This design was run with a modified .lib file in place of the original IHP SG13G2 PDK's. Gate delays, capacitances and power were changed (see the excerpt below), so these are not the results of the original IHP SG13G2. The PDK's .lef, .gds and wire RC files are unchanged.

### src/rtl/unified_mem_arbiter.sv
// Arbiter sharing one fixed-latency single-ported memory between instruction fetch and data ports.
// Serialises accesses, holds each command for MEM_LATENCY cycles and returns registered data.
module unified_mem_arbiter #(
    parameter int unsigned MEM_LATENCY = 4,
    parameter int unsigned ADDR_W      = 32,
    parameter int unsigned DATA_W      = 32
) (
    input  logic              clk_i,
    input  logic              rst_i,
    input  logic              if_req_i,
    input  logic [ADDR_W-1:0] if_addr_i,
    output logic              if_ack_o,
    output logic [DATA_W-1:0] if_data_o,
    input  logic              d_req_i,
    input  logic              d_we_i,
    input  logic [ADDR_W-1:0] d_addr_i,
    input  logic [DATA_W-1:0] d_wdata_i,
    output logic              d_ack_o,
    output logic [DATA_W-1:0] d_rdata_o,
    output logic              mem_req_o,
    output logic              mem_we_o,
    output logic [ADDR_W-1:0] mem_addr_o,
    output logic [DATA_W-1:0] mem_wdata_o,
    input  logic [DATA_W-1:0] mem_rdata_i,
    output logic              stall_o
);

    typedef enum logic [1:0] {StIdle, StBusy, StResp} state_e;

    localparam logic [3:0] CntInit = 4'(MEM_LATENCY - 1);

    state_e            state_q, state_d;
    logic [3:0]        cnt_q;
    logic              last_grant_q;
    logic              owner_q;
    logic              cmd_we_q;
    logic [ADDR_W-1:0] cmd_addr_q;
    logic [DATA_W-1:0] cmd_wdata_q;
    logic [DATA_W-1:0] if_data_q;
    logic [DATA_W-1:0] d_rdata_q;
    logic              any_req;
    logic              grant_d;

    assign any_req = if_req_i | d_req_i;
    // Owner encoding 1 = data port; a tie goes to the port that was not served last.
    assign grant_d = d_req_i & (~if_req_i | ~last_grant_q);

    always_ff @(posedge clk_i or negedge rst_i) begin
        if (!rst_i) begin
            state_q <= StIdle;
        end else begin
            state_q <= state_d;
        end
    end

    always_comb begin
        state_d = state_q;
        unique case (state_q)
            StIdle:  if (any_req) state_d = StBusy;
            StBusy:  if (cnt_q == 4'd0) state_d = StResp;
            StResp:  state_d = StIdle;
            default: state_d = StIdle;
        endcase
    end

    always_ff @(posedge clk_i or negedge rst_i) begin
        if (!rst_i) begin
            cnt_q        <= 4'd0;
            last_grant_q <= 1'b0;
            owner_q      <= 1'b0;
            cmd_we_q     <= 1'b0;
            cmd_addr_q   <= '0;
            cmd_wdata_q  <= '0;
            if_data_q    <= '0;
            d_rdata_q    <= '0;
        end else if (state_q == StIdle && any_req) begin
            owner_q     <= grant_d;
            cmd_we_q    <= grant_d & d_we_i;
            cmd_addr_q  <= grant_d ? d_addr_i : if_addr_i;
            cmd_wdata_q <= grant_d ? d_wdata_i : '0;
            cnt_q       <= CntInit;
        end else if (state_q == StBusy) begin
            if (cnt_q != 4'd0) begin
                cnt_q <= cnt_q - 4'd1;
            end else begin
                last_grant_q <= owner_q;
                if (!cmd_we_q) begin
                    if (owner_q) d_rdata_q <= mem_rdata_i;
                    else         if_data_q <= mem_rdata_i;
                end
            end
        end
    end

    always_comb begin
        mem_req_o   = (state_q == StBusy);
        mem_we_o    = (state_q == StBusy) & cmd_we_q;
        mem_addr_o  = cmd_addr_q;
        mem_wdata_o = cmd_wdata_q;
        if_ack_o    = (state_q == StResp) & ~owner_q;
        d_ack_o     = (state_q == StResp) & owner_q;
        if_data_o   = if_data_q;
        d_rdata_o   = d_rdata_q;
        stall_o     = (if_req_i & ~if_ack_o) | (d_req_i & ~d_ack_o);
    end

endmodule
### config.mk
export PLATFORM = ihp-sg13g2
export DESIGN_NAME = unified_mem_arbiter
export DESIGN_NICKNAME = d
export VERILOG_FILES = /design/src/rtl/unified_mem_arbiter.sv
export SDC_FILE = /design/constraint.sdc
export NUM_CORES = 1
export LEC_CHECK = 0
export ABC_AREA = 1
export BUFFER_PORTS_ARGS = -buffer_cell sg13g2_buf_2
export CAP_MARGIN = 20
export CORE_MARGIN = 20
export CORE_UTILIZATION = 50
export DETAILED_ROUTE_END_ITERATION = 8
export HOLD_SLACK_MARGIN = 0.03
export LIB_FILES = /design/modified/sg13g2_stdcell_typ_1p20V_25C.lib
export PLACE_DENSITY_LB_ADDON = 0.05
export SETUP_SLACK_MARGIN = 0.5
export SYNTH_ARGS = -nofsm -noshare
export SYNTH_HDL_FRONTEND = slang
export SYNTH_SLANG_ARGS = --single-unit
### constraint.sdc
create_clock -name clk_i -period 1.8 [get_ports clk_i]
set_input_delay 0.27 -clock clk_i [delete_from_list [all_inputs] [get_ports clk_i]]
set_output_delay 0.27 -clock clk_i [all_outputs]
set_load 0.005 [all_outputs]
### ihp-sg13g2_excerpts/config.mk
# Excerpt of ihp-sg13g2/config.mk
# The design's config.mk overrides what is set with ?=.
export DONT_USE_CELLS += \
sg13g2_lgcp_1 \
sg13g2_sighold \
sg13g2_slgcp_1 \
sg13g2_dfrbp_2
export CORE_MARGIN ?= 17.5
export PLACE_DENSITY ?= 0.65
export MIN_ROUTING_LAYER    ?= Metal2
export MAX_ROUTING_LAYER    ?= Metal5
### ihp-sg13g2_excerpts/tech.lef
# Excerpt of ihp-sg13g2/lef/sg13g2_tech.lef
LAYER Metal2
  TYPE ROUTING ;
  DIRECTION VERTICAL ;
  PITCH 0.48 ;
  WIDTH 0.20 ;
END Metal2
LAYER Metal3
  TYPE ROUTING ;
  DIRECTION HORIZONTAL ;
  PITCH 0.42 ;
  WIDTH 0.20 ;
END Metal3
LAYER Metal4
  TYPE ROUTING ;
  DIRECTION VERTICAL ;
  PITCH 0.48 ;
  WIDTH 0.20 ;
END Metal4
LAYER Metal5
  TYPE ROUTING ;
  DIRECTION HORIZONTAL ;
  PITCH 0.42 ;
  WIDTH 0.20 ;
END Metal5
# Excerpt of ihp-sg13g2/lef/sg13g2_stdcell.lef
SITE CoreSite
  CLASS CORE ;
  SIZE 0.48 BY 3.78 ;
END CoreSite
### ihp-sg13g2_excerpts/setRC.tcl
# Excerpt of ihp-sg13g2/setRC.tcl
# Resistance in kohm and capacitance in pF, per um of wire. Final timing uses extracted values instead.
set_layer_rc -layer Metal2 -resistance 2.53519E-03 -capacitance 1.69121E-04
set_layer_rc -layer Metal3 -resistance 1.54329E-03 -capacitance 1.82832E-04
set_layer_rc -layer Metal4 -resistance 6.31424E-04 -capacitance 1.66454E-04
set_layer_rc -layer Metal5 -resistance 6.84051E-04 -capacitance 8.57431E-05
set_wire_rc -signal -resistance 2.07259E-03 -capacitance 1.73072E-04
set_wire_rc -clock -resistance 2.48603E-03 -capacitance 1.44812E-04
### ihp-sg13g2_excerpts/modified/cells.lib
/* modified .lib: these are not the original PDK's values */
/* Excerpt of the modified library that the flow read. Cells: for some kinds of gate, the type with
   the most instances after synthesis of the first run. Some cells of the worst setup path after
   synthesis of the first run are included. Some of that path's arcs have their delay table, with
   only the index points near the path's slews and loads. Further tables are examples, with their
   first few index points only. Everything else is left out. */
/* /design/modified/sg13g2_stdcell_typ_1p20V_25C.lib (modified) */
library (sg13g2_stdcell_typ_1p20V_25C) {
  delay_model : table_lookup;
  capacitive_load_unit (1,pf);
  leakage_power_unit : "1pW";
  time_unit : "1ns";
  voltage_unit : "1V";
  input_threshold_pct_fall : 50;
  input_threshold_pct_rise : 50;
  nom_voltage : 1.2;
  output_threshold_pct_fall : 50;
  output_threshold_pct_rise : 50;
  slew_lower_threshold_pct_fall : 20;
  slew_lower_threshold_pct_rise : 20;
  slew_upper_threshold_pct_fall : 80;
  slew_upper_threshold_pct_rise : 80;
  power_lut_template (POWER_7x7ds1) {
    variable_1 : input_transition_time;
    variable_2 : total_output_net_capacitance;
  }
  lu_table_template (TIMING_DELAY_7x7ds1) {
    variable_1 : input_net_transition;
    variable_2 : total_output_net_capacitance;
  }
  power_lut_template (passive_POWER_7x1ds1) {
    variable_1 : input_transition_time;
  }
  cell (sg13g2_buf_16) {
    area : 45.36;
    pin (X) {
      direction : "output";
      function : "A";
      timing () {
        related_pin : "A";
        timing_sense : positive_unate;
        timing_type : combinational;
        cell_rise (TIMING_DELAY_7x7ds1) {
          index_1 ("0.0186, 0.0966, 0.174, 0.3294, 0.6408");
          index_2 ("0.001, 0.3744");
          values ( \
            "0.0934692, 0.217003", \
            "0.156329, 0.281856", \
            "0.197103, 0.325997", \
            "0.256398, 0.392402", \
            "0.337891, 0.490985" \
          );
        }
      }
    }
    pin (A) {
      direction : "input";
      capacitance : 0.0144924;
    }
  }
  cell (sg13g2_buf_2) {
    area : 9.072;
    cell_leakage_power : 286.841;
    pin (X) {
      direction : "output";
      function : "A";
    }
    pin (A) {
      direction : "input";
      capacitance : 0.00222637;
    }
  }
  cell (sg13g2_dfrbpq_1) {
    area : 48.9888;
    cell_leakage_power : 990.401;
    pin (Q) {
      direction : "output";
      function : "IQ";
      timing () {
        related_pin : "CLK";
        timing_sense : non_unate;
        timing_type : rising_edge;
        cell_fall (TIMING_DELAY_7x7ds1) {
          index_1 ("0.0186, 0.0966");
          index_2 ("0.001, 0.0234, 0.039");
          values ( \
            "0.183599, 0.24885, 0.29004", \
            "0.228354, 0.293755, 0.335108" \
          );
        }
      }
    }
    pin (CLK) {
      direction : "input";
      capacitance : 0.00290816;
      internal_power () {
        rise_power (passive_POWER_7x1ds1) {
          index_1 ("0.0186, 0.0966");
          values ( \
            "0.00673855, 0.0065029" \
          );
        }
      }
    }
    pin (D) {
      direction : "input";
      capacitance : 0.0014906;
    }
    pin (RESET_B) {
      direction : "input";
      capacitance : 0.00534099;
    }
    ff (IQ,IQN) {
      clear : "RESET_B'";
      clocked_on : "CLK";
      next_state : "D";
    }
  }
  cell (sg13g2_inv_1) {
    area : 5.4432;
    cell_leakage_power : 63.6332;
    pin (Y) {
      direction : "output";
      function : "!(A)";
      timing () {
        related_pin : "A";
        timing_sense : negative_unate;
        timing_type : combinational;
        cell_rise (TIMING_DELAY_7x7ds1) {
          index_1 ("0.0186, 0.0966, 0.174");
          index_2 ("0.001, 0.0234, 0.039");
          values ( \
            "0.0261172, 0.107819, 0.162734", \
            "0.0505884, 0.161771, 0.218874", \
            "0.0628133, 0.204508, 0.268271" \
          );
        }
      }
    }
    pin (A) {
      direction : "input";
      capacitance : 0.00318287;
    }
  }
  cell (sg13g2_nand2_1) {
    area : 7.2576;
    cell_leakage_power : 82.0581;
    pin (Y) {
      direction : "output";
      function : "!(A*B)";
      timing () {
        related_pin : "A";
        timing_sense : negative_unate;
        timing_type : combinational;
        cell_rise (TIMING_DELAY_7x7ds1) {
          index_1 ("0.0186, 0.0966");
          index_2 ("0.001, 0.0234");
          values ( \
            "0.0236267, 0.0903347", \
            "0.0454538, 0.134694" \
          );
        }
      }
      internal_power () {
        related_pin : "B";
        rise_power (POWER_7x7ds1) {
          index_1 ("0.0186, 0.0966");
          index_2 ("0.001, 0.0234");
          values ( \
            "0.00140025, 0.00150616", \
            "0.00129074, 0.00140844" \
          );
        }
      }
    }
    pin (A) {
      direction : "input";
      capacitance : 0.00297251;
    }
    pin (B) {
      direction : "input";
      capacitance : 0.00306746;
    }
  }
  cell (sg13g2_nor2_2) {
    area : 10.8864;
    cell_leakage_power : 170.837;
    pin (Y) {
      direction : "output";
      function : "!(A+B)";
      timing () {
        related_pin : "B";
        timing_sense : negative_unate;
        timing_type : combinational;
        cell_rise (TIMING_DELAY_7x7ds1) {
          index_1 ("0.0966, 0.174, 0.3294");
          index_2 ("0.001, 0.0234, 0.039, 0.0648");
          values ( \
            "0.0856309, 0.221182, 0.298675, 0.42369", \
            "0.103162, 0.268278, 0.352625, 0.481083", \
            "0.127475, 0.340295, 0.4427, 0.58809" \
          );
        }
      }
    }
    pin (A) {
      direction : "input";
      capacitance : 0.00510692;
    }
    pin (B) {
      direction : "input";
      capacitance : 0.0049318;
    }
  }
  cell (sg13g2_o21ai_1) {
    area : 9.072;
    cell_leakage_power : 248.214;
    pin (Y) {
      direction : "output";
      function : "!((A1+A2)*B1)";
      timing () {
        related_pin : "A1";
        timing_sense : negative_unate;
        timing_type : combinational;
        cell_rise (TIMING_DELAY_7x7ds1) {
          index_1 ("0.0186, 0.0966, 0.174");
          index_2 ("0.001, 0.0234");
          values ( \
            "0.101599, 0.339913", \
            "0.144929, 0.389169", \
            "0.173104, 0.431323" \
          );
        }
      }
      internal_power () {
        related_pin : "B1";
        rise_power (POWER_7x7ds1) {
          index_1 ("0.0186, 0.0966, 0.174");
          index_2 ("0.001, 0.0234, 0.039");
          values ( \
            "0.000914854, 0.00119228, 0.00118816", \
            "0.000832005, 0.00106478, 0.00108583", \
            "0.000912103, 0.000986637, 0.0010603" \
          );
        }
      }
    }
    pin (A1) {
      direction : "input";
      capacitance : 0.00350641;
    }
    pin (A2) {
      direction : "input";
      capacitance : 0.00347422;
    }
    pin (B1) {
      direction : "input";
      capacitance : 0.00333802;
    }
  }
  cell (sg13g2_xnor2_1) {
    area : 14.5152;
    cell_leakage_power : 270.726;
    pin (Y) {
      direction : "output";
      function : "!(A^B)";
      timing () {
        related_pin : "A";
        timing_sense : non_unate;
        timing_type : combinational;
        cell_rise (TIMING_DELAY_7x7ds1) {
          index_1 ("0.0186, 0.0966");
          index_2 ("0.001, 0.0234");
          values ( \
            "0.0641874, 0.21997", \
            "0.0966866, 0.257928" \
          );
        }
      }
    }
    pin (A) {
      direction : "input";
      capacitance : 0.00483474;
    }
    pin (B) {
      direction : "input";
      capacitance : 0.00437595;
    }
  }
}
Results with the modified .lib:
### Cells and area after synthesis of the first run, for the excerpt's cell types

Cells by type:

| library cell | number | total area (um^2) |
|---|---|---|
| nand2_1 | 177 | 1,284.6 |
| dfrbpq_1 | 137 | 6,711.5 |
| inv_1 | 80 | 435.5 |
| o21ai_1 | 69 | 626.0 |
| buf_2 | 15 | 136.1 |
| buf_16 | 4 | 181.4 |
| nor2_2 | 2 | 21.8 |
| xnor2_1 | 1 | 14.5 |
| types not in the excerpt (10) | 204 | 2,097.4 |
| total | 689 | 11,508.7 |

### Worst setup path after synthesis of the first run, arc by arc

No wires, ideal clock.

| launch | value |
|---|---|
| kind | register to register |
| clock arrival at the launching flip-flop | 0.0000 ns |

Arcs:

| library cell | pins | edge in and out | input slew (ns) | load capacitance (pF) | cell delay (ns) |
|---|---|---|---|---|---|
| dfrbpq_1 | CLK to Q | rise to fall | 0.0000 | 0.0152 | 0.2144 |
| nor2_2 | A to Y | fall to rise | 0.0659 | 0.0106 | 0.1398 |
| nand3_1 | A to Y | rise to fall | 0.1114 | 0.0109 | 0.1446 |
| nor2_2 | B to Y | fall to rise | 0.1284 | 0.0369 | 0.3103 |
| buf_16 | A to X | rise to rise | 0.2940 | 0.0652 | 0.2660 |
| buf_16 | A to X | rise to rise | 0.0703 | 0.0299 | 0.1448 |
| nand4_1 | A to Y | rise to fall | 0.0398 | 0.0029 | 0.0830 |
| nand2_1 | A to Y | fall to rise | 0.0786 | 0.0015 | 0.0422 |

| at the end point | value |
|---|---|
| data arrival time | 1.3452 ns |
| data required time | 1.6582 ns |
| path slack | 0.3131 ns |

Results with the modified .lib:
==> results of run 1 <==
==> stage by stage <==
step	hold WS, ns	utilization (%)	setup slack [ns]	cells	area (um^2)
after CTS	0.220	89.6	0.0566	1292	20000
after detailed placement	0.328	63.6	0.0613	1035	14200
after global placement	0.325	63.6	0.0933	1035	14200
after floorplan	0.322	-	0.328	689	11500
==> cell families after synthesis <==
logic type,count (synthesis),synth area share (%)
flip-flops,137,58.3
XOR/XNOR,2,0.252
AND/OR/NAND/NOR,350,25.9
buffers and inverters,131,10.1
AO/OA/AOI/OAI,69,5.44
==> timing repair <==
action,4_1_cts
gates cloned,0
setup buffers,70
endpoints found under the setup margin,220
hold endpoints to repair,129
pin swaps,11
resized for setup,239
hold buffers,129
==> results.ini, run 1 <==
[run_status]
status = stopped before the end
haltStage = global routing (5_1_grt)
error = [ERROR DPL-0038] Utilization greater than 100%, impossible to legalize

[logic_synthesis]
syn-instance-count = 689
synth_top_area_cell = dfrbpq_1
ys_top_cells_by_count = nand2_1 (177), dfrbpq_1 (137), inv_1 (80)
yosysTopAreaCellShare_pct = 58.3
netlist_top_cells_area = dfrbpq_1 (58%), nand2_1 (11%), nand4_1 (6.2%), o21ai_1 (5.4%), nand2b_1 (5.1%)
ys_types = 18
synth_area_per_cell_um2 = 16.7
synth_nets = 822
synth_most_common_cell = nand2_1
yosysWarnings = 1
synth_area_um2 = 11500
synth_seq_cells = 137
synthFlopType = dfrbpq_1
yosysSeqAreaShare_pct = 58.3

[floorplanning]
pin_count = 266
initial_core_util_pct = 51.6
fp.dieW_um = 192
rows = 39
dieHeight_um = 192

[placement]
place_hpwl_mm = 23.7
place_congestion = 0.625
port_buffers = 265

[clocking]
clk_root_buffer_cell = buf_8
cts_inserted_buffers = 49
htree_levels = 5
clock_path_buffers = 3
cts_sinks = 137

[timing]
grt-worst-endpoint = if_ack_o
worst-ep-kind = top-level output

[grt]
grt_max_degree = 17

==> run 2, diff against run 1 <==
CORE_UTILIZATION = 40   (was 50)
HOLD_SLACK_MARGIN = unset   (was 0.03)
PLACE_DENSITY_LB_ADDON = 0.15   (was 0.05)
SETUP_SLACK_MARGIN = unset   (was 0.5)
Results with the modified .lib:
==> run 2 against run 1 <==
The flow now finishes, with violations (max-fanout violations). Synthesized cell count stayed put. Area after synthesis stayed put.
==> results.ini, run 2 <==
[run_status]
status = complete, but fails checks
violations = max-fanout violations

[worst_hold_path]
hold_depth = 2
holdPathEnd = if_data_o[20]$_DFFE_PN0P_
hold_path_startpoint = if_data_o[20]$_DFFE_PN0P_
min_path_type = reg2reg

[run]
maxCapViolCount = 0

[critical_path]
critical_path_peak_fanout = 4
cp_num_buf_inv = 4
r2r-start = state_q[0]$_DFFE_PN0P_
slowest_delay_ns = 0.25
reg2reg_slack_ns = 0.16
worst_setup_path_end_kind = output pin
path_class = reg2out
startpoint = owner_q$_DFFE_PN0P_
startpoint_type = flip-flop
reg2regPathDepth = 5
cpLargestDelayFamily = buffers and inverters
cpMaxStageDelayCell = dfrbpq_2
worstPathArrival_ns = 1.44
worst_ep_required_time_ns = 1.53
r2r_end = mem_wdata_o[6]$_DFFE_PN0P_
cp_cell_sequence = inv_4 > nand3_1 > buf_1 > inv_1 > buf_2

[placement]
port_buffers = 265  ; unchanged
dp_slack_ns = -0.0110  ; -0.0723 ns
place_hpwl_mm = 23.4  ; -1.2%
dpl_cell_area_um2 = 14200  ; about the same
place_congestion = 0.595  ; -4.8%

[power]
intPower_w = 0.00775
max-vdd-ir-drop_mv = 6.09
p_total_w = 0.0113
combPwrFrac_pct = 30.9
p_leak_nw = 1440
power_density_nw_per_um2 = 628
switchingPower_w = 0.00353
swShare_pct = 31.3
seqPwrFrac_pct = 37.9
clockPowerShare_pct = 31.2

[clocking]
clk_root_buffer_cell = buf_8
cts_sinks = 137  ; unchanged
path_clk_slew_ns = 0.04
cts_inserted_buffers = 49  ; unchanged
htree_levels = 5  ; unchanged
cts_tree = built
clock_path_buffers = 3  ; unchanged
clock_latency_ns = 0.64

[route]
metal3_length_mm = 13.5
vias_per_cell = 5.31
drt_first_pass_iters = 4
drc = 0
drt_iter0_drc = 276
wl_metal2_mm = 17.2
wl_per_cell_um = 25.9
vias = 6517
metal4_length_mm = 1.04
drtAntennaViolNets = 0
top_layer = Metal4
drt-total-wl_mm = 31.7

[floorplanning]
pin_count = 266  ; unchanged
fp.dieW_um = 210  ; +9.3%
taps = 0
core_region_area_um2 = 28200
dieHeight_um = 210  ; +9.3%
initial_core_util_pct = 40.8  ; -11 points
rows = 44  ; +13%
die-area_um2 = 43900

[cells_and_area]
syn_to_final_growth_pct = 56.0
antenna_cells = 0
layout-drive-gt1-share_pct = 29.3
final_nets = 1353
final_common_cell = buf_2
final_cell_mix = buf_2 (294), nand2_1 (176), dfrbpq_1 (135), dlygate4sd3_1 (130), buf_1 (100)
final_cell_area_um2 = 18000

[timing]
finalHoldViolations = 0
fanout_violations = 1
final-max-slew-violation-count = 0
finalCritPeriodShare_pct = 94.9
fin_ws_ns = 0.0919
finalSetupTns_ns = 0
max_freq_mhz = 585
worst_pin_slew_ns = 0.369
fin_skew_ns = 0.00434
finalCriticalPeriod_ns = 1.71
slew_headroom_pct = 85.3
setup_viol = 0
grt_setup_unrepaired = yes

[logic_synthesis]
syn-instance-count = 689  ; unchanged
yosysWarnings = 1  ; unchanged
ys_types = 18  ; unchanged
synthFlopType = dfrbpq_1
synth_top_area_cell = dfrbpq_1
synth_area_per_cell_um2 = 16.7  ; unchanged
synth_area_um2 = 11500  ; unchanged
synth_most_common_cell = nand2_1
yosysSeqAreaShare_pct = 58.3  ; unchanged
ys_top_cells_by_count = nand2_1 (177), dfrbpq_1 (137), inv_1 (80)
synth_nets = 822  ; unchanged
synth_seq_cells = 137  ; unchanged
yosysTopAreaCellShare_pct = 58.3  ; unchanged
netlist_top_cells_area = dfrbpq_1 (58%), nand2_1 (11%), nand4_1 (6.2%), o21ai_1 (5.4%), nand2b_1 (5.1%)

[grt]
grt_antenna_before_repair = 0
grt-ovfl-total = 0
grt_pass1_vias = 6671
grt_max_degree = 17
grt_usage_pct = 9.58
grt_pass1_wl_mm = 47.8

[run 2: final cells by class]
type,count,area (um^2)
Multi-Input combinational cell,421,3630
Clock inverter,9,49.0
Fill cell,1383,10200
Timing Repair Buffer,529,5590
Clock buffer,49,1500
Inverter,82,461
Sequential cell,137,6720
[run 2: cell families (layout without fill, tap and decap cells)]
logic type / Yosys count / after routing / synth area share, %
buf+inv: 131 / 669 / 10.1
flops: 137 / 137 / 58.3
xor+xnor: 2 / 2 / 0.252
simple gates: 350 / 350 / 25.9
compound gates: 69 / 69 / 5.44
[run 2: what timing repair did]
action / CTS / global route
endpoints found under the hold margin: 132 / 0
hold buffers: 130 / 0
setup buffers: 0 / 5
gates resized for setup: 1 / 22
setup endpoints to repair: 1 / 56
gates cloned: 0 / 0
pin swaps: 0 / 3
[run 2: routing by layer]
layer / up-vias / global-route usage [%]
Metal1: 3414 / -
Metal2: 2978 / 24.6
Metal3: 125 / 14.5
Metal4: 0 / 0.442
Metal5: - / 0
[run 2: power groups by stage]
stage               registers [W]  clock network, W  logic (W)
finish                    0.00428           0.00352    0.00348
global route              0.00441           0.00372    0.00392
CTS                       0.00429           0.00357    0.00344
detailed placement        0.00431                 0    0.00327
global placement          0.00430                 0    0.00323
floorplan                 0.00422                 0    0.00165
[run 2: metrics by stage]
stage,hold slack [ns],std cells,util (%)
after global routing,0.348,1227,63.7
after floorplan,0.322,689,-
after global placement,0.326,1034,50.3
after detailed placement,0.328,1034,50.3
final,0.340,1227,63.7
after CTS,0.341,1222,63.4
[run 2: worst max-delay path by stage]
stage,to,slack (ns),depth (start not counted)
5_1_grt,stall_o,-0.02,5
4_1_cts,stall_o,0.01,5
3_3_place_gp,mem_wdata_o[24]$_DFFE_PN0P_,0.03,6
3_5_place_dp,mem_wdata_o[19]$_DFFE_PN0P_,-0.01,6
6_report,if_ack_o,0.09,5
2_1_floorplan,if_data_o[0]$_DFFE_PN0P_,0.31,7
[run 2: worst reg2reg max path, delay by kind of cell, from the launching register on]
kind / cells / stage delay (ns)
simple gates: 2 / 0.46
buf+inv: 2 / 0.55
compound gates: 1 / 0.21
flops: 1 / 0.24
Power figures use the tool's default switching activity.
==> run 3, diff against run 2 <==
RECOVER_POWER = 100   (was unset)
clock period = 1.45 ns   (was 1.8 ns; I/O delays follow)
Results with the modified .lib:
==> run 3 against run 2 <==
The run ends with max-fanout violations, negative setup slack unresolved. Total power up 27%. Combinational power increased by 35%. Via count is 1.9% higher. Critical path type unchanged.
==> results.ini, run 3 (synthesis results as in run 2) <==
[critical_path]
reg2regPathDepth = 10  ; +5
critical_path_peak_fanout = 2  ; -2
startpoint_type = flip-flop
worstPathArrival_ns = 1.50  ; +0.06 ns
r2r-start = state_q[1]$_DFFE_PN0P_
path_class = reg2out
worst_setup_path_end_kind = output pin
cpMaxStageDelayCell = dfrbpq_2
slowest_delay_ns = 0.23  ; -0.02 ns
startpoint = state_q[0]$_DFFE_PN0P_
reg2reg_slack_ns = -0.22  ; -0.38 ns
cp_cell_sequence = buf_8 > inv_2 > nand3_1 > nand2_1 > o21ai_1 > buf_2
worst_ep_required_time_ns = 1.23  ; -0.30 ns
r2r_end = if_data_o[0]$_DFFE_PN0P_

[route]
drt_first_pass_iters = 4  ; unchanged
vias_per_cell = 5.36  ; +0.87%
wl_per_cell_um = 25.6  ; -1.1%
drtAntennaViolNets = 0  ; unchanged
vias = 6638  ; +1.9%
drc = 0  ; unchanged
drt_iter0_drc = 298  ; +8.0%
drt-total-wl_mm = 31.7  ; -0.11%

[floorplanning]
pin_count = 266  ; unchanged
core_region_area_um2 = 28200  ; unchanged
fp.dieW_um = 210  ; unchanged
die-area_um2 = 43900  ; unchanged
initial_core_util_pct = 40.8  ; unchanged
taps = 0  ; unchanged
dieHeight_um = 210  ; unchanged
rows = 44  ; unchanged

[timing]
worst_pin_slew_ns = 0.508  ; +0.139 ns
fin_skew_ns = 0.00802  ; +0.00368 ns
finalHoldViolations = 0  ; unchanged
slew_headroom_pct = 79.7  ; -5.5 points
final-max-slew-violation-count = 0  ; unchanged
finalCritPeriodShare_pct = 118
fin_ws_ns = -0.263  ; -0.355 ns
fanout_violations = 1  ; unchanged
max_freq_mhz = 584
finalCriticalPeriod_ns = 1.71
grt_setup_unrepaired = yes
finalSetupTns_ns = -19.10  ; -19.10 ns
setup_viol = 134  ; +134
holdWs_ns = 0.233  ; -0.107 ns

[grt]
grt_usage_pct = 9.56  ; -0.018 points
grt_pass1_wl_mm = 47.7  ; -0.24%
grt-ovfl-total = 0  ; unchanged
grt_antenna_before_repair = 0  ; unchanged
grt_max_degree = 17  ; unchanged
grt_pass1_vias = 6824  ; +2.3%

[cells_and_area]
syn_to_final_growth_pct = 60.1
stdcell_count = 1239  ; +0.98%
final_nets = 1363  ; +0.74%
final_cell_area_um2 = 18400  ; +2.7%
final_common_cell = buf_1
layout-drive-gt1-share_pct = 21.4  ; -7.9 points
fillers = 1422  ; +2.8%
final_cell_mix = buf_1 (213), nand2_1 (174), buf_2 (161), dfrbpq_1 (132), dlygate4sd3_1 (129)
antenna_cells = 0  ; unchanged

[worst_hold_path]
holdPathEnd = mem_wdata_o[11]$_DFFE_PN0P_
min_path_type = in2reg
hold_depth = 6  ; +4
hold_path_startpoint = if_req_i

[power]
combPwrFrac_pct = 32.8  ; +1.9 points
switchingPower_w = 0.00446  ; +26%
power_density_nw_per_um2 = 780  ; +24%
clockPowerShare_pct = 30.5  ; -0.7 points
max-vdd-ir-drop_mv = 14.8  ; +140%
intPower_w = 0.00991  ; +28%
swShare_pct = 31.0  ; -0.23 points
p_leak_nw = 1390  ; -3.9%
seqPwrFrac_pct = 36.7  ; -1.2 points

[placement]
place_congestion = 0.591  ; -0.74%
port_buffers = 265  ; unchanged
place_hpwl_mm = 23.1  ; -1.3%
numPlacedInstances = 1040  ; +0.58%
dpl_cell_area_um2 = 14300  ; +0.69%

[clocking]
clock_path_buffers = 3  ; unchanged
cts_tree = built
cts_sinks = 137  ; unchanged
clock_latency_ns = 0.64  ; about the same
cts_inserted_buffers = 49  ; unchanged
path_clk_slew_ns = 0.04  ; about the same
htree_levels = 5  ; unchanged
clk_root_buffer_cell = buf_8

[run_status]
status = complete, but fails checks
violations = max-fanout violations, negative setup slack

[run]
maxCapViolCount = 0  ; unchanged

## run 3: cell types whose count changed in the layout (fill, tap and decap cells not counted), sizes merged
cell	previous run	this run
dlygate4sd3	130	129
buf	448	461
## run 3: how the worst max path moves through the flow
stage                     cells after the start  slack [ns]                           to
after floorplan                               7       -0.02     if_data_o[0]$_DFFE_PN0P_
after global routing                          8       -0.35                     mem_we_o
final                                         6       -0.26                      stall_o
after CTS                                     6       -0.32                      stall_o
after detailed placement                      7       -0.35  mem_wdata_o[17]$_DFFE_PN0P_
after global placement                        7       -0.33  mem_wdata_o[24]$_DFFE_PN0P_
## run 3: cell type report
class | count | area, um^2 | area share (%)
clock inverters | 9 | 49.0 | 0.266
flip-flops and latches | 137 | 6720 | 36.5
multi-input cells | 421 | 3640 | 19.8
clock buffers | 51 | 1520 | 8.24
repair buffers | 539 | 6030 | 32.7
inverters | 82 | 474 | 2.57
## run 3: per-layer routing
metal	track usage [%]	wire length (um)	up-vias
Metal5	0	0	-
Metal1	-	-	3445
Metal2	24.1	16700	3007
Metal4	0.362	1350	0
Metal3	14.9	13700	186
## run 3: timing repair
| item | in CTS | in global routing |
|---|---|---|
| setup endpoints to repair | 138 | 141 |
| hold endpoints to repair | 129 | 0 |
| gates resized for setup | 70 | 17 |
| hold buffers | 129 | 0 |
| pin swaps | 6 | 10 |
| setup buffers | 6 | 5 |
## run 3: critical path, delay by kind of cell, from the launching register on
| family | cells | cell delay, ns |
|---|---|---|
| buf+inv | 3 | 0.32 |
| flops | 1 | 0.23 |
| compound gates | 1 | 0.08 |
| simple gates | 2 | 0.23 |
## run 3: power by group through the flow
stage / Clock (W) / Sequential (W) / Combinational, W
2_1_floorplan: 0 / 0.00524 / 0.00205
3_3_place_gp: 0 / 0.00531 / 0.00412
3_5_place_dp: 0 / 0.00531 / 0.00415
4_1_cts: 0.00443 / 0.00530 / 0.00488
5_1_grt: 0.00463 / 0.00542 / 0.00527
6_report: 0.00438 / 0.00528 / 0.00471
## run 3: through the flow
step / utilization [%] / worst slack [ns] / power (W)
after floorplan: - / -0.0225 / 0.00730
after global placement: 50.7 / -0.330 / 0.00943
after detailed placement: 50.7 / -0.348 / 0.00947
after CTS: 65.7 / -0.322 / 0.0146
after global routing: 65.4 / -0.347 / 0.0153
final: 65.4 / -0.263 / 0.0144
==> run 4, diff against run 3 <==
BUFFER_PORTS_ARGS = unset   (was -buffer_cell sg13g2_buf_2)
CELL_PAD_IN_SITES_DETAIL_PLACEMENT = 1   (was unset)
CELL_PAD_IN_SITES_GLOBAL_PLACEMENT = 1   (was unset)
DONT_BUFFER_PORTS = 1   (was unset)
Results with the modified .lib:
==> run 4 against run 3 <==
The flow finishes with violations (negative hold slack, max-fanout violations, negative setup slack). Die area stayed put. Setup slack improved by 0.053 ns. Cell count is 23% lower. Clock power about the same. Core utilization is 5.9 points lower. Fmax rose by 3.2%. Routed wire length up 7.4%. Total power rose by 0.66%.
==> results.ini, run 4 (synthesis results as in run 2) <==
[placement]
place_congestion = 0.594  ; +0.52%
port_buffers = 0  ; -100%
numPlacedInstances = 751  ; -28%
place_hpwl_mm = 22.3  ; -3.4%

[timing]
fin_ws_ns = -0.210  ; +0.0534 ns
setup_viol = 134  ; unchanged
worst_pin_slew_ns = 0.328  ; -0.181 ns
max_freq_mhz = 602  ; +3.2%
grt_setup_unrepaired = yes
holdWs_ns = -0.290  ; -0.524 ns
finalCriticalPeriod_ns = 1.66  ; -0.0534 ns
slew_headroom_pct = 86.9  ; +7.2 points
final-max-slew-violation-count = 0  ; unchanged
fin_skew_ns = 0.00765  ; -0.000372 ns
finalCritPeriodShare_pct = 114  ; -3.7 points
finalHoldViolations = 137  ; +137
fanout_violations = 1  ; unchanged

[clocking]
cts_inserted_buffers = 49  ; unchanged
ctsHoldBuffers = 130  ; +0.78%
clock_path_buffers = 3  ; unchanged
path_clk_slew_ns = 0.04  ; about the same
clk_root_buffer_cell = buf_8
htree_levels = 5  ; unchanged
cts_sinks = 137  ; unchanged
cts_tree = built
clock_latency_ns = 0.64  ; about the same

[run_status]
status = complete, but fails checks
violations = negative hold slack, max-fanout violations, negative setup slack

[critical_path]
critical_path_peak_fanout = 2  ; unchanged
worstPathArrival_ns = 1.44  ; -0.06 ns
startpoint_type = flip-flop
path_class = reg2out
cp_cell_sequence = buf_8 > inv_4 > nand3_1 > buf_1 > inv_2
slowest_delay_ns = 0.23  ; about the same
reg2regPathDepth = 9  ; -1
worst_setup_path_end_kind = output pin
cpMaxStageDelayCell = dfrbpq_2
worst_ep_required_time_ns = 1.23  ; about the same

[cells_and_area]
layout-drive-gt1-share_pct = 19.6  ; -1.8 points
antenna_cells = 0  ; unchanged
stdcell_count = 959  ; -23%
final_util_pct = 59.5  ; -5.9 points
final_nets = 1083  ; -21%
syn_to_final_growth_pct = 45.8
final_cell_mix = nand2_1 (132), dfrbpq_1 (132), dlygate4sd3_1 (130), inv_1 (83), o21ai_1 (69)

[worst_hold_path]
min_path_type = in2async

[grt]
grt_usage_pct = 9.98  ; +0.42 points
grt_pass1_wl_mm = 49.3  ; +3.4%
grt_pass1_vias = 6182  ; -9.4%
grt_max_degree = 138  ; +121
grt-ovfl-total = 0  ; unchanged
grt_antenna_before_repair = 0  ; unchanged

[floorplanning]
pin_count = 266  ; unchanged
rows = 44  ; unchanged
die-area_um2 = 43900  ; unchanged
initial_core_util_pct = 40.8  ; unchanged
core_region_area_um2 = 28200  ; unchanged
dieHeight_um = 210  ; unchanged
fp.dieW_um = 210  ; unchanged
taps = 0  ; unchanged

[route]
drc = 0  ; unchanged
drt_iter0_drc = 379  ; +27%
drt_first_pass_iters = 4  ; unchanged
vias_per_cell = 6.16  ; +15%
vias = 5911  ; -11%
wl_per_cell_um = 35.5  ; +39%
drtAntennaViolNets = 0  ; unchanged
drt-total-wl_mm = 34.1  ; +7.4%

[power]
p_total_w = 0.0145  ; +0.66%
max-vdd-ir-drop_mv = 15.2  ; +2.7%
p_leak_nw = 1420  ; +2.2%
power_density_nw_per_um2 = 862  ; +11%

[run]
maxCapViolCount = 0  ; unchanged

==> run 4: cell count changes in the layout (fill, tap and decap cells not counted), moves of 5 or more <==
cell and delta:
nand2_1 -42, buf_8 +14, buf_16 +7, buf_4 -5, buf_1 -159, nand2_2 +42, buf_2 -138
==> run 4: layer usage <==
metal   routed length (um)  part of all wire, %  vias up  GRT usage [%]
Metal1                   -                    -     2877              -
Metal2               18800                   55     2912           26.2
Metal3               14000                   41      122           14.6
Metal4                1280                  3.7        0          0.472
Metal5                   0                    0        -              0
==> run 4: critical path: cells and delay by family (launching register included) <==
kind | cells | cell delay [ns]
buffers and inverters | 4 | 0.42
flip-flops | 1 | 0.23
AND/OR/NAND/NOR | 1 | 0.15
==> run 4: report_power, final <==
part           switching, W  total [W]  internal (W)
registers           0.00114    0.00582       0.00468
clock network       0.00132    0.00441       0.00309
logic               0.00215    0.00423       0.00208
==> run 4: final timing paths <==
kind	start	end	slack [ns]
setup / recovery	state_q[0]$_DFFE_PN0P_	if_ack_o	-0.21
hold / removal	rst_i	mem_wdata_o[21]$_DFFE_PN0P_	-0.29
setup reg to reg	state_q[1]$_DFFE_PN0P_	if_data_o[22]$_DFFE_PN0P_	-0.20
hold reg to reg	if_data_o[13]$_DFFE_PN0P_	if_data_o[13]$_DFFE_PN0P_	0.36
max in group asynchronous	rst_i	d_rdata_o[8]$_DFFE_PN0P_	1.65
min in group clk_i	if_req_i	cnt_q[0]$_DFFE_PN0P_	0.08
==> run 4: what timing repair did <==
action                                  CTS  global route
hold endpoints to repair                266           137
gates resized for setup                  64           111
gates cloned                              0             0
pin swaps                                 7            14
endpoints found under the setup margin  126           138
setup buffers                             7            13
==> run 4: stage by stage <==
step	cell area [um^2]	hold slack (ns)	worst slack (ns)	setup TNS (ns)
floorplan	11500	0.322	-0.0225	-0.672
detailed placement	11700	0.344	-0.134	-7.92
global route	16800	-0.296	-0.323	-29.12
finish	16800	-0.290	-0.210	-11.78
CTS	15900	-0.267	-0.226	-16.74
global placement	11700	0.341	-0.0920	-3.69
==> run 4: area by class of cell <==
| cell class | instances | area, um^2 |
|---|---|---|
| clock buffers | 51 | 1520 |
| clock inverters | 9 | 49.0 |
| fillers | 1703 | 11400 |
| inverters | 82 | 475 |
| multi-input cells | 421 | 3800 |
| flip-flops and latches | 137 | 6720 |
| repair buffers | 259 | 4210 |
